--- config.mk ---
export PLATFORM = asap7
export DESIGN_NAME = div_share_sched_flat
export DESIGN_NICKNAME = d
export VERILOG_FILES = /design/src/rtl/div_sched_pkg.sv /design/src/rtl/div_share_sched_if.sv /design/src/rtl/div_share_sched_rr_arbiter.sv /design/src/rtl/div_share_sched.sv /design/src/flat_wrapper.sv
export SDC_FILE = /design/constraint.sdc
export NUM_CORES = 1
export LEC_CHECK = 0
export BUFFER_PORTS_ARGS = -buffer_cell BUFx2_ASAP7_75t_R
export CORE_ASPECT_RATIO = 1.4
export CORE_MARGIN = 0.5
export CORE_UTILIZATION = 40
export CORNER = BC
export DETAILED_ROUTE_END_ITERATION = 12
export GPL_TIMING_DRIVEN = 0
export PLACE_DENSITY = 0.7
export REMOVE_ABC_BUFFERS = 1
export SLEW_MARGIN = 20
export SYNTH_ARGS = -nofsm -noshare
export SYNTH_HDL_FRONTEND = slang
export SYNTH_SLANG_ARGS = --single-unit
--- constraint.sdc ---
# times in ps, capacitances in fF
create_clock -name clk -period 670 [get_ports clk]
set_input_delay 67 -clock clk [delete_from_list [all_inputs] [get_ports clk]]
set_output_delay 67 -clock clk [all_outputs]
set_load 5 [all_outputs]
--- src/rtl/div_sched_pkg.sv ---
// div_sched_pkg: shared types and constants for the divider-sharing scheduler
package div_sched_pkg;
    localparam int DEF_W = 32;
    localparam logic [31:0] POS_SAT = 32'h7FFF_FFFF;
    localparam logic [31:0] NEG_SAT = 32'h8000_0000;
    typedef enum logic [1:0] {IDLE, ISSUE, WAIT, RESP} state_e;
endpackage

--- src/rtl/div_share_sched_if.sv ---
// div_share_sched_if: requester, response and divider bus of the divider scheduler
interface div_share_sched_if
    import div_sched_pkg::*;
#(
    parameter int NREQ = 4,
    parameter int W = DEF_W
);
    logic [NREQ-1:0] req_valid, req_ready, rsp_valid, rsp_ready;
    logic [NREQ*W-1:0] req_dividend, req_divisor;
    logic [W-1:0] rsp_quotient, div_dividend, div_divisor, div_quotient;
    logic rsp_err, div_start, div_complete;
    modport master (
        input req_valid, req_dividend, req_divisor, rsp_ready, div_quotient, div_complete,
        output req_ready, rsp_valid, rsp_quotient, rsp_err, div_start, div_dividend, div_divisor
    );
    modport slave (
        output req_valid, req_dividend, req_divisor, rsp_ready, div_quotient, div_complete,
        input req_ready, rsp_valid, rsp_quotient, rsp_err, div_start, div_dividend, div_divisor
    );
endinterface

--- src/rtl/div_share_sched_rr_arbiter.sv ---
// rr_arbiter: combinational round-robin pick, first request above last with wrap
module rr_arbiter #(
    parameter int NREQ = 4,
    localparam int IW = $clog2(NREQ)
) (
    input  logic [NREQ-1:0] req,
    input  logic [IW-1:0]   last,
    output logic [NREQ-1:0] grant,
    output logic [IW-1:0]   idx,
    output logic            any
);
    always_comb begin
        idx = '0;
        any = 1'b0;
        for (int k = 1; k <= NREQ; k++) begin
            if (!any && req[(int'(last) + k) % NREQ]) begin
                any = 1'b1;
                idx = IW'((int'(last) + k) % NREQ);
            end
        end
        grant = any ? NREQ'(1) << idx : '0;
    end
endmodule

--- src/rtl/div_share_sched.sv ---
// div_share_sched: time-shares one multi-cycle divider among NREQ requesters
module div_share_sched
    import div_sched_pkg::*;
#(
    parameter int NREQ = 4,
    parameter int W = DEF_W,
    parameter int TIMEOUT = 255
) (
    input logic clk,
    input logic rst,
    div_share_sched_if.master bus
);
    localparam int IW = $clog2(NREQ);
    localparam int TW = $clog2(TIMEOUT + 1);
    state_e state_q, state_d;
    logic [IW-1:0] last_q, last_d, gnt_q, gnt_d, arb_idx;
    logic [NREQ-1:0] arb_grant;
    logic arb_any;
    logic [W-1:0] dividend_q, dividend_d, divisor_q, divisor_d, quot_q, quot_d;
    logic [W-1:0] sel_dividend, sel_divisor;
    logic err_q, err_d;
    logic [TW-1:0] wdog_q, wdog_d;

    rr_arbiter #(.NREQ(NREQ)) u_arb (
        .req(bus.req_valid),
        .last(last_q),
        .grant(arb_grant),
        .idx(arb_idx),
        .any(arb_any)
    );

    assign sel_dividend = bus.req_dividend[int'(arb_idx) * W +: W];
    assign sel_divisor = bus.req_divisor[int'(arb_idx) * W +: W];

    always_ff @(posedge clk) begin
        if (rst) begin
            state_q <= IDLE;
            last_q <= IW'(NREQ - 1);
            gnt_q <= '0;
            dividend_q <= '0;
            divisor_q <= '0;
            quot_q <= '0;
            err_q <= 1'b0;
            wdog_q <= '0;
        end else begin
            state_q <= state_d;
            last_q <= last_d;
            gnt_q <= gnt_d;
            dividend_q <= dividend_d;
            divisor_q <= divisor_d;
            quot_q <= quot_d;
            err_q <= err_d;
            wdog_q <= wdog_d;
        end
    end

    always_comb begin
        state_d = state_q;
        last_d = last_q;
        gnt_d = gnt_q;
        dividend_d = dividend_q;
        divisor_d = divisor_q;
        quot_d = quot_q;
        err_d = err_q;
        wdog_d = wdog_q;
        case (state_q)
            IDLE: if (arb_any) begin
                gnt_d = arb_idx;
                dividend_d = sel_dividend;
                divisor_d = sel_divisor;
                // Divide-by-zero saturates toward the dividend's sign and never touches the divider
                if (sel_divisor == '0) begin
                    quot_d = sel_dividend[W-1] ? W'(NEG_SAT >> (32 - W)) : W'(POS_SAT >> (32 - W));
                    err_d = 1'b1;
                    state_d = RESP;
                end else begin
                    state_d = ISSUE;
                end
            end
            ISSUE: begin
                wdog_d = '0;
                state_d = WAIT;
            end
            WAIT: begin
                wdog_d = wdog_q + 1'b1;
                if (bus.div_complete) begin
                    quot_d = bus.div_quotient;
                    err_d = 1'b0;
                    state_d = RESP;
                end else if (wdog_d == TW'(TIMEOUT)) begin
                    quot_d = '0;
                    err_d = 1'b1;
                    state_d = RESP;
                end
            end
            RESP: if (bus.rsp_ready[gnt_q]) begin
                last_d = gnt_q;
                state_d = IDLE;
            end
            default: state_d = IDLE;
        endcase
    end

    always_comb begin
        bus.req_ready = (state_q == IDLE) ? arb_grant : '0;
        bus.rsp_valid = (state_q == RESP) ? NREQ'(1) << gnt_q : '0;
        bus.rsp_quotient = quot_q;
        bus.rsp_err = err_q;
        bus.div_start = state_q == ISSUE;
        bus.div_dividend = dividend_q;
        bus.div_divisor = divisor_q;
    end
endmodule

--- src/flat_wrapper.sv ---
// flat-port wrapper written by rule: the top's interface ports become plain ports
module div_share_sched_flat import div_sched_pkg::*;
#(
    parameter int NREQ = 4,
    parameter int W = DEF_W,
    parameter int TIMEOUT = 255
)
  (clk, rst, bus_req_valid, bus_req_dividend, bus_req_divisor, bus_rsp_ready, bus_div_quotient, bus_div_complete, bus_req_ready, bus_rsp_valid, bus_rsp_quotient, bus_rsp_err, bus_div_start, bus_div_dividend, bus_div_divisor);
  div_share_sched_if #(.NREQ(NREQ), .W(W)) bus_i ();
  input logic clk;
  input logic rst;
  input wire logic [$bits(bus_i.req_valid)-1:0] bus_req_valid;
  input wire logic [$bits(bus_i.req_dividend)-1:0] bus_req_dividend;
  input wire logic [$bits(bus_i.req_divisor)-1:0] bus_req_divisor;
  input wire logic [$bits(bus_i.rsp_ready)-1:0] bus_rsp_ready;
  input wire logic [$bits(bus_i.div_quotient)-1:0] bus_div_quotient;
  input wire logic [$bits(bus_i.div_complete)-1:0] bus_div_complete;
  output wire logic [$bits(bus_i.req_ready)-1:0] bus_req_ready;
  output wire logic [$bits(bus_i.rsp_valid)-1:0] bus_rsp_valid;
  output wire logic [$bits(bus_i.rsp_quotient)-1:0] bus_rsp_quotient;
  output wire logic [$bits(bus_i.rsp_err)-1:0] bus_rsp_err;
  output wire logic [$bits(bus_i.div_start)-1:0] bus_div_start;
  output wire logic [$bits(bus_i.div_dividend)-1:0] bus_div_dividend;
  output wire logic [$bits(bus_i.div_divisor)-1:0] bus_div_divisor;
  assign bus_i.req_valid = bus_req_valid;
  assign bus_i.req_dividend = bus_req_dividend;
  assign bus_i.req_divisor = bus_req_divisor;
  assign bus_i.rsp_ready = bus_rsp_ready;
  assign bus_i.div_quotient = bus_div_quotient;
  assign bus_i.div_complete = bus_div_complete;
  assign bus_req_ready = bus_i.req_ready;
  assign bus_rsp_valid = bus_i.rsp_valid;
  assign bus_rsp_quotient = bus_i.rsp_quotient;
  assign bus_rsp_err = bus_i.rsp_err;
  assign bus_div_start = bus_i.div_start;
  assign bus_div_dividend = bus_i.div_dividend;
  assign bus_div_divisor = bus_i.div_divisor;
  div_share_sched #(.NREQ(NREQ), .W(W), .TIMEOUT(TIMEOUT)) u_core (.clk(clk), .rst(rst), .bus(bus_i));
endmodule
### Yosys cells after proc, flatten, opt, wreduce, memory -nomap -nowiden

Cells that the tools add are included.

| storage, ports and cells | value |
|---|---|
| flip-flop bits (word level) | 111 |
| output and inout bits | 106 |
| logic and storage cells | 95 |

| operators by class | value |
|---|---|
| add/sub/neg operators | 5 |
| order comparisons | 5 |
| equal/unequal tests | 8 |
| shift-type cells | 4 |
| mux-type cells | 43 |
| bitwise operators | 4 |
| reduce and logical (&&, ||, !) cells | 18 |

Operators with widths:

| cell | number |
|---|---|
| $shiftx 128x8->32 | 2 |
| $mux 32 | 5 |
| $pmux 32 s2 | 1 |
| $logic_not 32->1 | 1 |
| $mux 2 | 9 |
| $mux 1 | 17 |
| $lt 3x4->1 const B | 4 |
| $pmux 8 s2 | 1 |
| $mux 4 | 3 |
| $bmux 1 s2 | 5 |
| $add 8x1->8 const B | 1 |
| $eq 8x8->1 const B | 1 |
| $pmux 2 s4 | 1 |
| $reduce_or 2->1 | 4 |
| $shl 1x2->4 const A | 2 |
| $ne 2x1->1 const B | 3 |
| $add 2x1->2 const B | 2 |
| $add 2x2->2 const B | 2 |
| $and 1x1->1 const A | 4 |
| $eq 2x2->1 const B | 2 |
| $reduce_and 2->1 | 2 |
| $reduce_and 4->1 | 1 |
| $reduce_bool 2->1 | 2 |
| $logic_and 1x1->1 | 3 |
| other kinds (7) | 9 |

### Depth between registers and ports, before layout

Gate-level depths: netlist (run 1).

| logic depth | value |
|---|---|
| word-level depth | 21 |
| depth in mapped cells | 13 |

### Hierarchy

From an unflattened synthesis (run 1), not the netlist that was laid out.

| second synthesis, totals | value |
|---|---|
| cells, all modules | 946 |
| area, all modules | 117.588 sq um |

Modules (own cells, without submodules):

| module | times used | cells each | area an instance (sq um) |
|---|---|---|---|
| div_share_sched | 1 | 914 | 114.380 |
| rr_arbiter | 1 | 32 | 3.208 |

### Worst setup path after synthesis (run 1)

No wires, ideal clock.

| timing path | value |
|---|---|
| path kind | input to register |
| from | input bus_req_valid[1] |
| to | register u_core.quot_q[2], in the netlist u_core.bus.rsp_quotient[2] |
| setup time | 13.4 ps |
| arrival time | 320.9 ps |
| slack | 335.6 ps |
| cell stages on the path | 12 |
| buffers on the path | 3 |
| cells stage by stage | NAND2x1 OA211x2 OR2x2 BUFx3 BUFx3 AO221x1 AO22x1 OR5x1 OR4x1 AO21x2 BUFx6f AOI221x1 |

| on the way | value |
|---|---|
| word-level cells in the longest chain between the ends | 18 |
| elaborated cells between the ends (all ways) | 36 |

Ends and longest elaborated chain:

| what | line | source |
|---|---|---|
| start, declared | flat_wrapper.sv:12 | `input wire logic [$bits(bus_i.req_valid)-1:0] bus_req_valid;` |
| parallel branches: the longest is 18 deep, another holds $bmux 1 s2 | - |  |
| end signal, assigned | div_share_sched.sv:51 | `quot_q <= quot_d;` |
| end, declared | div_share_sched.sv:19 | `logic [W-1:0] dividend_q, dividend_d, divisor_q, divisor_d, quot_q, quot_d;` |

Parallel ways; which one is timed is not known. The select of a mux whose other input is x is not followed.
A chain may end at the register's enable or synchronous reset.

### Worst setup path in the final report (run 1)

| timing path | value |
|---|---|
| from | input bus_req_valid[3] |
| to | register u_core.quot_q[30], in the netlist u_core.bus.rsp_quotient[30] |

Same word-level chain as after synthesis.

==> flow_summary_export.csv, run 1 <==
group,metric,value,unit
global_route,grt_max_degree,59,
sta,maxSlewViolCount,0,
routing,post_drt_via_cell_ratio,7.39,
worst_setup_path,worstRegToRegCells,12,
die,core_area,277,um^2
power,total_power,0.911,mW
placement,dp_hpwl,2.45,mm
sta,finalClockSkew,4.22,ps
global_route,grt_pass1_vias,9974,
power,irDropWorstVdd,0.00171,V
clock_network,cts_resized,0,
die,start_util,40.3,%
worst_setup_path,critical_path_class,"primary input to register",
cells_and_area,nFillCells,1539,
logic_synthesis,avgSynthCellArea,0.122,um^2
logic_synthesis,synthCells,918,
die,ios,405,
sta,timing.final.crit_share,78.9,%
worst_setup_path,end_kind,"register",
placement,io_buffers,404,
routing,route.detailed.drc,0,
placement,gp_congestion,0.578,
cells_and_area,drive_gt1_share,53.3,%
worst_setup_path,start_kind,"primary input",
sta,finalHoldViolations,0,
logic_synthesis,yosys_warnings,1,
cells_and_area,multi_input_area,67.3,um^2
global_route,grt_first_pass_wirelength,4.91,mm
cells_and_area,final_common_cell,"BUFx2",
routing,vias,10400,
cells_and_area,area_growth,29.0,%
cells_and_area,fin_nets,1555,
logic_synthesis,synth_cell_types,34,
clock_network,clockBufferDepth,2,
routing,m2Wirelength,1.12,mm
worst_setup_path,crit_path_max_fanout,50,
cells_and_area,num_antenna_cells,0,
global_route,grt_overflow_total,0,
sta,setup_viol,0,
die,die_area,314,um^2
logic_synthesis,synthesis.area,112,um^2
die,rows,73,
routing,routed.top_layer,"M5",
sta,worstMarginPinSlew,229,ps
clock_network,cts.sinks,111,
placement,placed_cell_area,141,um^2
power,power.density,6320,nW/um^2
routing,post_drt_wl_per_cell,2.29,um
flow_run,cap_violations,0,
cells_and_area,regArea,32.4,um^2
clock_network,clock_latency,52,ps
routing,route.m3.wl,1.49,mm
sta,slew_headroom,28.3,%
cells_and_area,final_area,144,um^2
routing,wl_m4,409,um
die,die_w,15.1,um
power,p_leak,84.5,nW
clock_network,root_buffer,"BUFx4",
logic_synthesis,yosys_register_bits,111,
routing,drt-pass1-iter-count,4,
die,die_y,20.8,um
clock_network,cts_buffers,9,
worst_setup_path,arrival,570,ps
sta,fmax,1.89,GHz
routing,drt_iter0_drc,211,
clock_network,cts_setup_buffers,0,
sta,rsz0062_at_grt,"false",
routing,drt-total-wl,3.22,mm
logic_synthesis,seq_area_frac_synth,29.0,%
hold_path,hp-class,"register to register",
outcome,status,"finished, final reports clean",
clock_network,ctsHoldBuffers,0,
cells_and_area,most-common-layout-cells,"BUFx2, INVx1, DFFHQNx1, AND2x2, OA211x2",
sta,period_needed,529,ps
clock_network,cts_tree,"done",
global_route,track_usage,12.1,%
worst_setup_path,cp.required,712,ps
placement,place_inst,1387,
clock_network,clkSlewWorstSetupHoldPaths,23,ps
routing,ant_nets,0,
cells_and_area,fin_cells,1407,
clock_network,htreeDepth,3,
hold_path,hold_depth,1,
[critical path, cell delays in order]
cell	delay, ps
BUFx2	17
NOR2x1	9
OR3x2	47
OAI21x1	54
BUFx12	39
BUFx12	24
BUFx10	23
AO221x1	30
AO22x1	23
OR5x1	35
OR4x1	33
NAND2x1	100
AOI221x1	43
[layer usage]
metal / global-route usage [%] / vias to the layer above
M5: 4.50 / 0
M7: 0 / -
M3: 23.8 / 725
M1: - / 4022
M4: 5.41 / 229
M6: 0 / 0
M2: 25.3 / 5415
[synth_stat cells, drive strengths merged]
cell type,count,area share (%)
INV,115,4.5
DFFHQN,111,29
AND2,99,7.8
BUF,90,6.2
OA211,80,8.4
NAND2,76,6.0
AO21,71,5.6
AO221,49,6.4
AND3,45,3.5
AOI221,32,5.9
AO222,22,3.4
AO22,21,2.5
OR3,18,1.4
OR2,14,1.1
AOI22,12,1.6
OA21,10,0.91
OAI22,9,1.2
OA22,8,1.0
NOR2,7,0.55
OR4,7,0.64
OR5,5,0.52
AND5,4,0.42
AOI211,3,0.47
AOI21,3,0.31
OAI21,3,0.31
AND4,1,0.091
AO32,1,0.10
NOR3,1,0.14
XNOR2,1,0.14
[area by class of cell]
type	instances	area share [%]
flip-flops and latches	111	22.5
multi-input cells	602	46.7
clock inverters	3	0.385
repair buffers	417	22.7
inverters	115	3.50
clock buffers	13	1.27
well taps	146	2.96
[flip-flops by register name, indices dropped and copies added (netlist names)]
name	count
u_core.bus.div_dividend	32
u_core.state_q	2
u_core.bus.div_divisor	32
u_core.bus.rsp_err	1
u_core.gnt_q	2
u_core.wdog_q	8
u_core.last_q	2
u_core.bus.rsp_quotient	32
[worst paths after layout]
path                               start                     endpoint  slack (ps)
min reg2reg  u_core.bus.rsp_quotient[30]  u_core.bus.rsp_quotient[30]          41
min          u_core.bus.rsp_quotient[30]  u_core.bus.rsp_quotient[30]          41
max                     bus_req_valid[3]  u_core.bus.rsp_quotient[30]         141
max reg2reg             u_core.last_q[0]  u_core.bus.rsp_quotient[30]         164
[per-stage QoR]
step / setup slack [ps] / utilization (%) / hold WS, ps / setup TNS, ps
global placement: -36.8 / 50.0 / 39.2 / -110
finish: 141 / 52.0 / 40.7 / 0
CTS: 141 / 51.7 / 40.6 / 0
global route: 121 / 52.0 / 43.0 / 0
floorplan: 98.5 / - / 37.5 / 0
detailed placement: 85.8 / 50.9 / 40.0 / 0
[power breakdown]
group          switching (mW)  internal, mW  total [mW]
sequential             0.0228         0.302       0.324
clock                  0.0908        0.0739       0.165
combinational           0.220         0.201       0.421
[logic make-up after synthesis]
kind of cell | after synthesis | synth area share, %
XOR/XNOR | 1 | 0.144
AO/OA/AOI/OAI | 324 | 38.0
flip-flops | 111 | 29.0
buffers and inverters | 205 | 10.7
AND/OR/NAND/NOR | 277 | 22.1
Note: power is estimated with default switching activity, not from simulation.
==> inputs of run 2 (changes only) <==
Settings changed: ABC_AREA from default to 1, PLACE_DENSITY 0.7 to 0.66.
Clock period 670 ps to 510 ps, I/O delays scaled along.
==> run 2 against run 1 <==
Core utilization down 0.67 points. Power up 110%. Critical path type is now register to register. Sequential power up 39%. First-iteration DRC count down 2.8%. Sequential share of layout area down 5.8 points. Largest power group unchanged. Global-route usage up 0.062 points. Register-to-register slack worse by 150 ps. Routed wire length up 33%. Critical path depth up 4. Clock power up 84%. Combinational power rose to 2.8 times the previous value. Final cell count up 38%.
==> flow_summary_export.csv, run 2 <==
group,metric,value,unit
cells_and_area,drive_gt1_share,37.0,%
clock_network,cts_buffers,9,
routing,route.detailed.drc,0,
power,p_clk_share,15.7,%
die,core_area,378,um^2
logic_synthesis,seq_area_frac_synth,21.2,%
logic_synthesis,synth_ff_type,"DFFHQNx1",
logic_synthesis,synth_top_area_share,21.2,%
cells_and_area,final_area,194,um^2
logic_synthesis,avgSynthCellArea,0.108,um^2
cells_and_area,fin_nets,2072,
sta,period_needed,494,ps
sta,tns,0,ps
power,p_leak,117,nW
sta,slew_headroom,48.2,%
global_route,track_usage,12.1,%
sta,final.setup.worst_slack,16.1,ps
clock_network,cts_tree,"done",
placement,place_inst,1911,
die,die_w,17.5,um
logic_synthesis,synth_top_cell_by_area,"DFFHQNx1",
logic_synthesis,yosys.area_share.simple,20.7,%
clock_network,cts.sinks,111,
logic_synthesis,yosys_warnings,1,
sta,finalClockSkew,3.01,ps
logic_synthesis,synth_top_cells_by_area,"DFFHQNx1, AOI21x1, OAI21x1",
power,irDropWorstVdd,0.00583,V
sta,fmax,2.02,GHz
power,combPwrFrac,60.9,%
clock_network,clkSlewWorstSetupHoldPaths,16,ps
routing,wl_m4,520,um
worst_setup_path,start_kind,"register",
clock_network,clock_latency,45,ps
clock_network,ctsHoldBuffers,0,
logic_synthesis,yosysMostFrequentCell,"INVx1",
global_route,grt_overflow_total,0,
sta,rsz0062_at_grt,"false",
logic_synthesis,synthArstFlopShare,0,%
power,seqPwrFrac,23.4,%
clock_network,root_buffer,"BUFx8",
sta,timing.final.crit_share,96.8,%
global_route,grt_max_degree,38,
worst_setup_path,arrival,526,ps
die,die_area,423,um^2
cells_and_area,final_common_cell,"BUFx2",
routing,post_drt_wl_per_cell,2.20,um
worst_setup_path,crit_path_max_fanout,33,
worst_setup_path,worstRegToRegCells,17,
sta,holdWs,25.9,ps
routing,post_drt_via_cell_ratio,6.97,
die,start_util,40.5,%
logic_synthesis,synthAdderAreaFrac,0,%
power,power.density,9900,nW/um^2
cells_and_area,final_util,51.4,%
logic_synthesis,synthCells,1415,
routing,routed.top_layer,"M5",
die,ios,405,
worst_setup_path,critical_path_class,"register to register",
clock_network,htreeDepth,3,
global_route,grt_pass1_vias,13000,
cells_and_area,area_growth,26.9,%
placement,io_buffers,404,
logic_synthesis,synth_cell_types,32,
sta,finalHoldViolations,0,
worst_setup_path,cp.required,543,ps
logic_synthesis,synth-compound-area-share,43.4,%
logic_synthesis,yosys_register_bits,111,
logic_synthesis,yosys.area_share.xor_xnor,0.210,%
routing,drt_iter0_drc,205,
routing,drt-pass1-iter-count,5,
routing,drt-total-wl,4.29,mm
routing,route.m3.wl,2.10,mm
global_route,grt_first_pass_wirelength,6.58,mm
cells_and_area,most-common-layout-cells,"BUFx2, INVx1, AOI21x1, NAND2x1, OA21x2",
sta,worstMarginPinSlew,166,ps
clock_network,clockBufferDepth,2,
flow_run,cap_violations,0,
routing,ant_nets,0,
routing,m2Wirelength,1.48,mm
logic_synthesis,synth_comb_area_leader,"compound AO/OA/AOI/OAI gates",
placement,gp_congestion,0.608,
sta,maxSlewViolCount,0,
routing,vias,13600,
placement,pre_cts_ws,-188,ps
worst_setup_path,end_kind,"register",
power,p_int,1.08,mW
die,die_y,24.1,um
power,p_sw,0.843,mW
logic_synthesis,synthesis.area,153,um^2
power,p_sw_share,43.8,%
hold_path,hold_depth,3,
power,total_power,1.92,mW
placement,placed_cell_area,188,um^2
cells_and_area,fin_cells,1948,
placement,dp_hpwl,3.31,mm
sta,setup_viol,0,
outcome,status,"finished, final reports clean",
cells_and_area,num_antenna_cells,0,
die,rows,85,
hold_path,hp-class,"primary input to register",
logic_synthesis,synth_common_cells,"INVx1, AOI21x1, NAND2x1, OA21x2, OAI21x1",
## run 2: per-layer routing
layer / up-vias / GRT usage, %
M2: 7100 / 26.1
M4: 216 / 3.96
M7: - / 0
M6: 0 / 0
M5: 0 / 4.02
M1: 5323 / -
M3: 930 / 24.9
## run 2: final cells by class
type	instances	area (um^2)
clock buffers	13	3.00
flip-flops and latches	111	32.4
clock inverters	3	0.802
multi-input cells	899	99.5
well taps	170	4.96
inverters	298	13.5
fillers	2086	184
repair buffers	454	40.0
## run 2: what timing repair did
| item | in CTS | in global routing |
|---|---|---|
| resized for setup | 9 | 7 |
| endpoints found under the setup margin | 69 | 35 |
| gates cloned | 3 | 0 |
| pin swaps | 1 | 2 |
| setup buffers | 14 | 4 |
## run 2: kinds of logic after synthesis
family,after synthesis
and+or+nand+nor,324
buffers and inverters,408
DFF,111
xor gates and xnor gates,2
AOI/OAI and AO/OA,570
## run 2: path summary, 6_finish.rpt
| path | startpoint | to | slack (ps) |
|---|---|---|---|
| setup / recovery | u_core.last_q[0] | u_core.bus.rsp_quotient[31] | 16 |
| hold / removal | bus_div_complete | u_core.bus.rsp_err | 26 |
| setup reg to reg | u_core.last_q[0] | u_core.bus.rsp_quotient[31] | 16 |
| hold reg to reg | u_core.bus.rsp_err | u_core.bus.rsp_err | 37 |
## run 2: critical path, stage by stage, from the launching register on
cell and delay (ps):
DFFHQNx3 61, NOR2x1 24, INVx1 12, NAND2x1 11, NAND2x1 22, NAND2x1 9, AO21x2 24, BUFx16f 20
CKINVDCx9p33 21, NOR2x2 20, BUFx6f 19, BUFx3 21, NOR2x2 29, AO22x1 31, OR2x6 31, OA21x2 28
NAND3x1 9, AOI21x1 11
## run 2: power by group through the flow
stage          logic, mW  registers [mW]  clock network (mW)
5_1_grt             1.22           0.452               0.316
3_3_place_gp        1.17           0.462                   0
2_1_floorplan      0.914           0.460                   0
3_5_place_dp        1.16           0.463                   0
4_1_cts             1.17           0.450               0.306
6_report            1.17           0.450               0.303
==> inputs of run 3 (changes only) <==
Settings changed: BUFFER_PORTS_ARGS -buffer_cell BUFx2_ASAP7_75t_R to default, DONT_BUFFER_PORTS from default to 1, PLACE_DENSITY 0.66 to default.
==> run 3 against run 2 <==
The run now ends with negative hold slack unresolved. Via count decreased by 13%. Final cell count decreased by 21%. Power decreased by 9.9%. Sequential share of layout area increased by 3.1 points. First-iteration DRC count increased by 14%. Largest cell class unchanged. Sequential power about the same. Clock skew increased by 0.44 ps.
==> flow_summary_export.csv, run 3 (same netlist as run 2, synthesis figures left out) <==
group,metric,value,unit
outcome,status,"complete, but fails checks",
outcome,violations,"negative hold slack",
worst_setup_path,critPathMaxStageDelay,55,ps
flow_run,cap_violations,0,
die,die_w,17.5,um
routing,post_drt_via_cell_ratio,7.66,
cells_and_area,num_antenna_cells,0,
cells_and_area,drive_gt1_share,18.4,%
clock_network,root_buffer,"BUFx8",
placement,gp_congestion,0.594,
die,die_y,24.1,um
sta,worstMarginPinSlew,170,ps
clock_network,clkSlewWorstSetupHoldPaths,19,ps
worst_setup_path,crit_path_cell_trace,"BUFx3 -> NOR2x1 -> INVx1 -> NAND2x1 -> NAND2x1 -> NAND2x1 -> AO21x2 -> BUFx16f -> BUFx16f -> BUFx16f -> CKINVDCx16 -> NOR2x2 -> BUFx3 -> AND2x4 -> AO22x1 -> OR2x6 -> OA21x2 -> NAND3x1 -> AOI21x1",
global_route,use_m3,22.5,%
worst_setup_path,cp_top_family,"buffers and inverters",
routing,post_drt_wl_per_cell,2.62,um
global_route,m4_usage,5.76,%
power,power.density,10600,nW/um^2
global_route,track_usage,11.3,%
cells_and_area,final_common_cell,"INVx1",
global_route,grt_overflow_total,0,
power,irDropWorstVdd,0.00484,V
routing,vias,11800,
placement,place_inst,1506,
sta,fmax,1.98,GHz
sta,rsz0062_at_grt,"false",
sta,timing.final.crit_share,99.2,%
worst_setup_path,critical_path_class,"register to register",
sta,setup_viol,0,
routing,drt-pass1-iter-count,4,
clock_network,cts.sinks,111,
cells_and_area,area_growth,7.30,%
routing,route.detailed.drc,0,
global_route,grt_first_pass_wirelength,6.05,mm
clock_network,cts_tree,"done",
clock_network,htreeDepth,3,
clock_network,cts_buffers,9,
sta,maxSlewViolCount,0,
placement,pre_cts_ws,-209,ps
clock_network,clock_latency,45,ps
routing,drt-total-wl,4.04,mm
worst_setup_path,end_kind,"register",
placement,dp_hpwl,3.05,mm
sta,finalClockSkew,3.45,ps
global_route,grt_pass1_vias,11100,
power,p_leak,97.5,nW
die,start_util,40.5,%
routing,drt_iter0_drc,234,
hold_path,hp-class,"primary input to register",
global_route,grt-busiest-layer,"M2",
cells_and_area,most-common-layout-cells,"INVx1, AOI21x1, NAND2x1, OA21x2, OAI21x1",
worst_setup_path,cp.required,554,ps
sta,finalHoldViolations,10,
sta,final.setup.worst_slack,4.19,ps
sta,slew_headroom,46.8,%
sta,holdWs,-2.66,ps
routing,ant_nets,0,
die,ios,405,
global_route,grt_use_m2,23.8,%
sta,period_needed,506,ps
worst_setup_path,crit_slowest_cell,"DFFHQNx3",
placement,placed_cell_area,158,um^2
clock_network,clockBufferDepth,2,
worst_setup_path,crit_buf_inv,7,
worst_setup_path,arrival,550,ps
cells_and_area,fin_cells,1542,
worst_setup_path,start_kind,"register",
die,rows,85,
cells_and_area,final_util,43.4,%
die,core_area,378,um^2
global_route,grt_max_degree,39,
placement,io_buffers,0,
die,die_area,423,um^2
cells_and_area,fin_nets,1666,
worst_setup_path,crit_path_max_fanout,33,
cells_and_area,final_area,164,um^2
run 3: cell types whose count changed in the layout (fill, tap and decap cells not counted), sizes merged:
cell | before | now
CKINVDC | 3 | 5
INV | 298 | 301
BUF | 467 | 56
run 3: layout make-up:
type	count	area (um^2)
Inverter	298	13.6
Fill cell	1939	214
Clock buffer	9	1.57
Tap cell	170	4.96
Sequential cell	111	32.4
Clock inverter	7	1.71
Multi-Input combinational cell	899	99.6
Timing Repair Buffer	47	10.3
Timing Repair inverter	1	0.117
run 3: layer usage:
metal / wire length (um) / up-vias
M6: 6 / 4
M1: - / 4511
M3: 1910 / 839
M4: 585 / 222
M5: 183 / 6
M2: 1360 / 6235
M7: 0 / -
run 3: worst paths after layout:
path                                         start                     endpoint  slack (ps)  cells after the start
worst max-delay path              u_core.last_q[0]  u_core.bus.rsp_quotient[31]           4                     19
worst min-delay path                           rst  u_core.bus.rsp_quotient[11]          -3                      1
worst max register to register    u_core.last_q[0]  u_core.bus.rsp_quotient[31]           4                     19
worst min register to register  u_core.bus.rsp_err           u_core.bus.rsp_err          36                      1
run 3: through the flow:
step                TNS [ps]  power [mW]
floorplan             -18583        1.37
global placement      -37034        1.51
detailed placement    -10675        1.49
CTS                        0        1.74
global route               0        1.79
finish                     0        1.73
run 3: timing repair:
item                                   4_1_cts  5_1_grt
setup endpoints to repair                   75       35
gates resized for setup                     12       12
setup buffers                               11        5
pin swaps                                    1        4
cloned                                       3        1
endpoints found under the hold margin       29       24
run 3: power breakdown:
part           switching [mW]  internal [mW]  leakage (nW)
Combinational           0.651          0.394          77.4
Sequential             0.0208          0.428          17.9
Clock                   0.143         0.0957          2.13
Total                   0.814          0.918          97.5
run 3: worst reg2reg max path: stages, from the launching register on:
cell        delay (ps)
DFFHQNx3            55
BUFx3               20
NOR2x1              15
INVx1               11
NAND2x1              8
NAND2x1             21
NAND2x1             10
AO21x2              23
BUFx16f             18
BUFx16f             43
BUFx16f             34
CKINVDCx16          24
NOR2x2              20
BUFx3               25
AND2x4              22
AO22x1              54
OR2x6               31
OA21x2              50
NAND3x1             14
AOI21x1              9
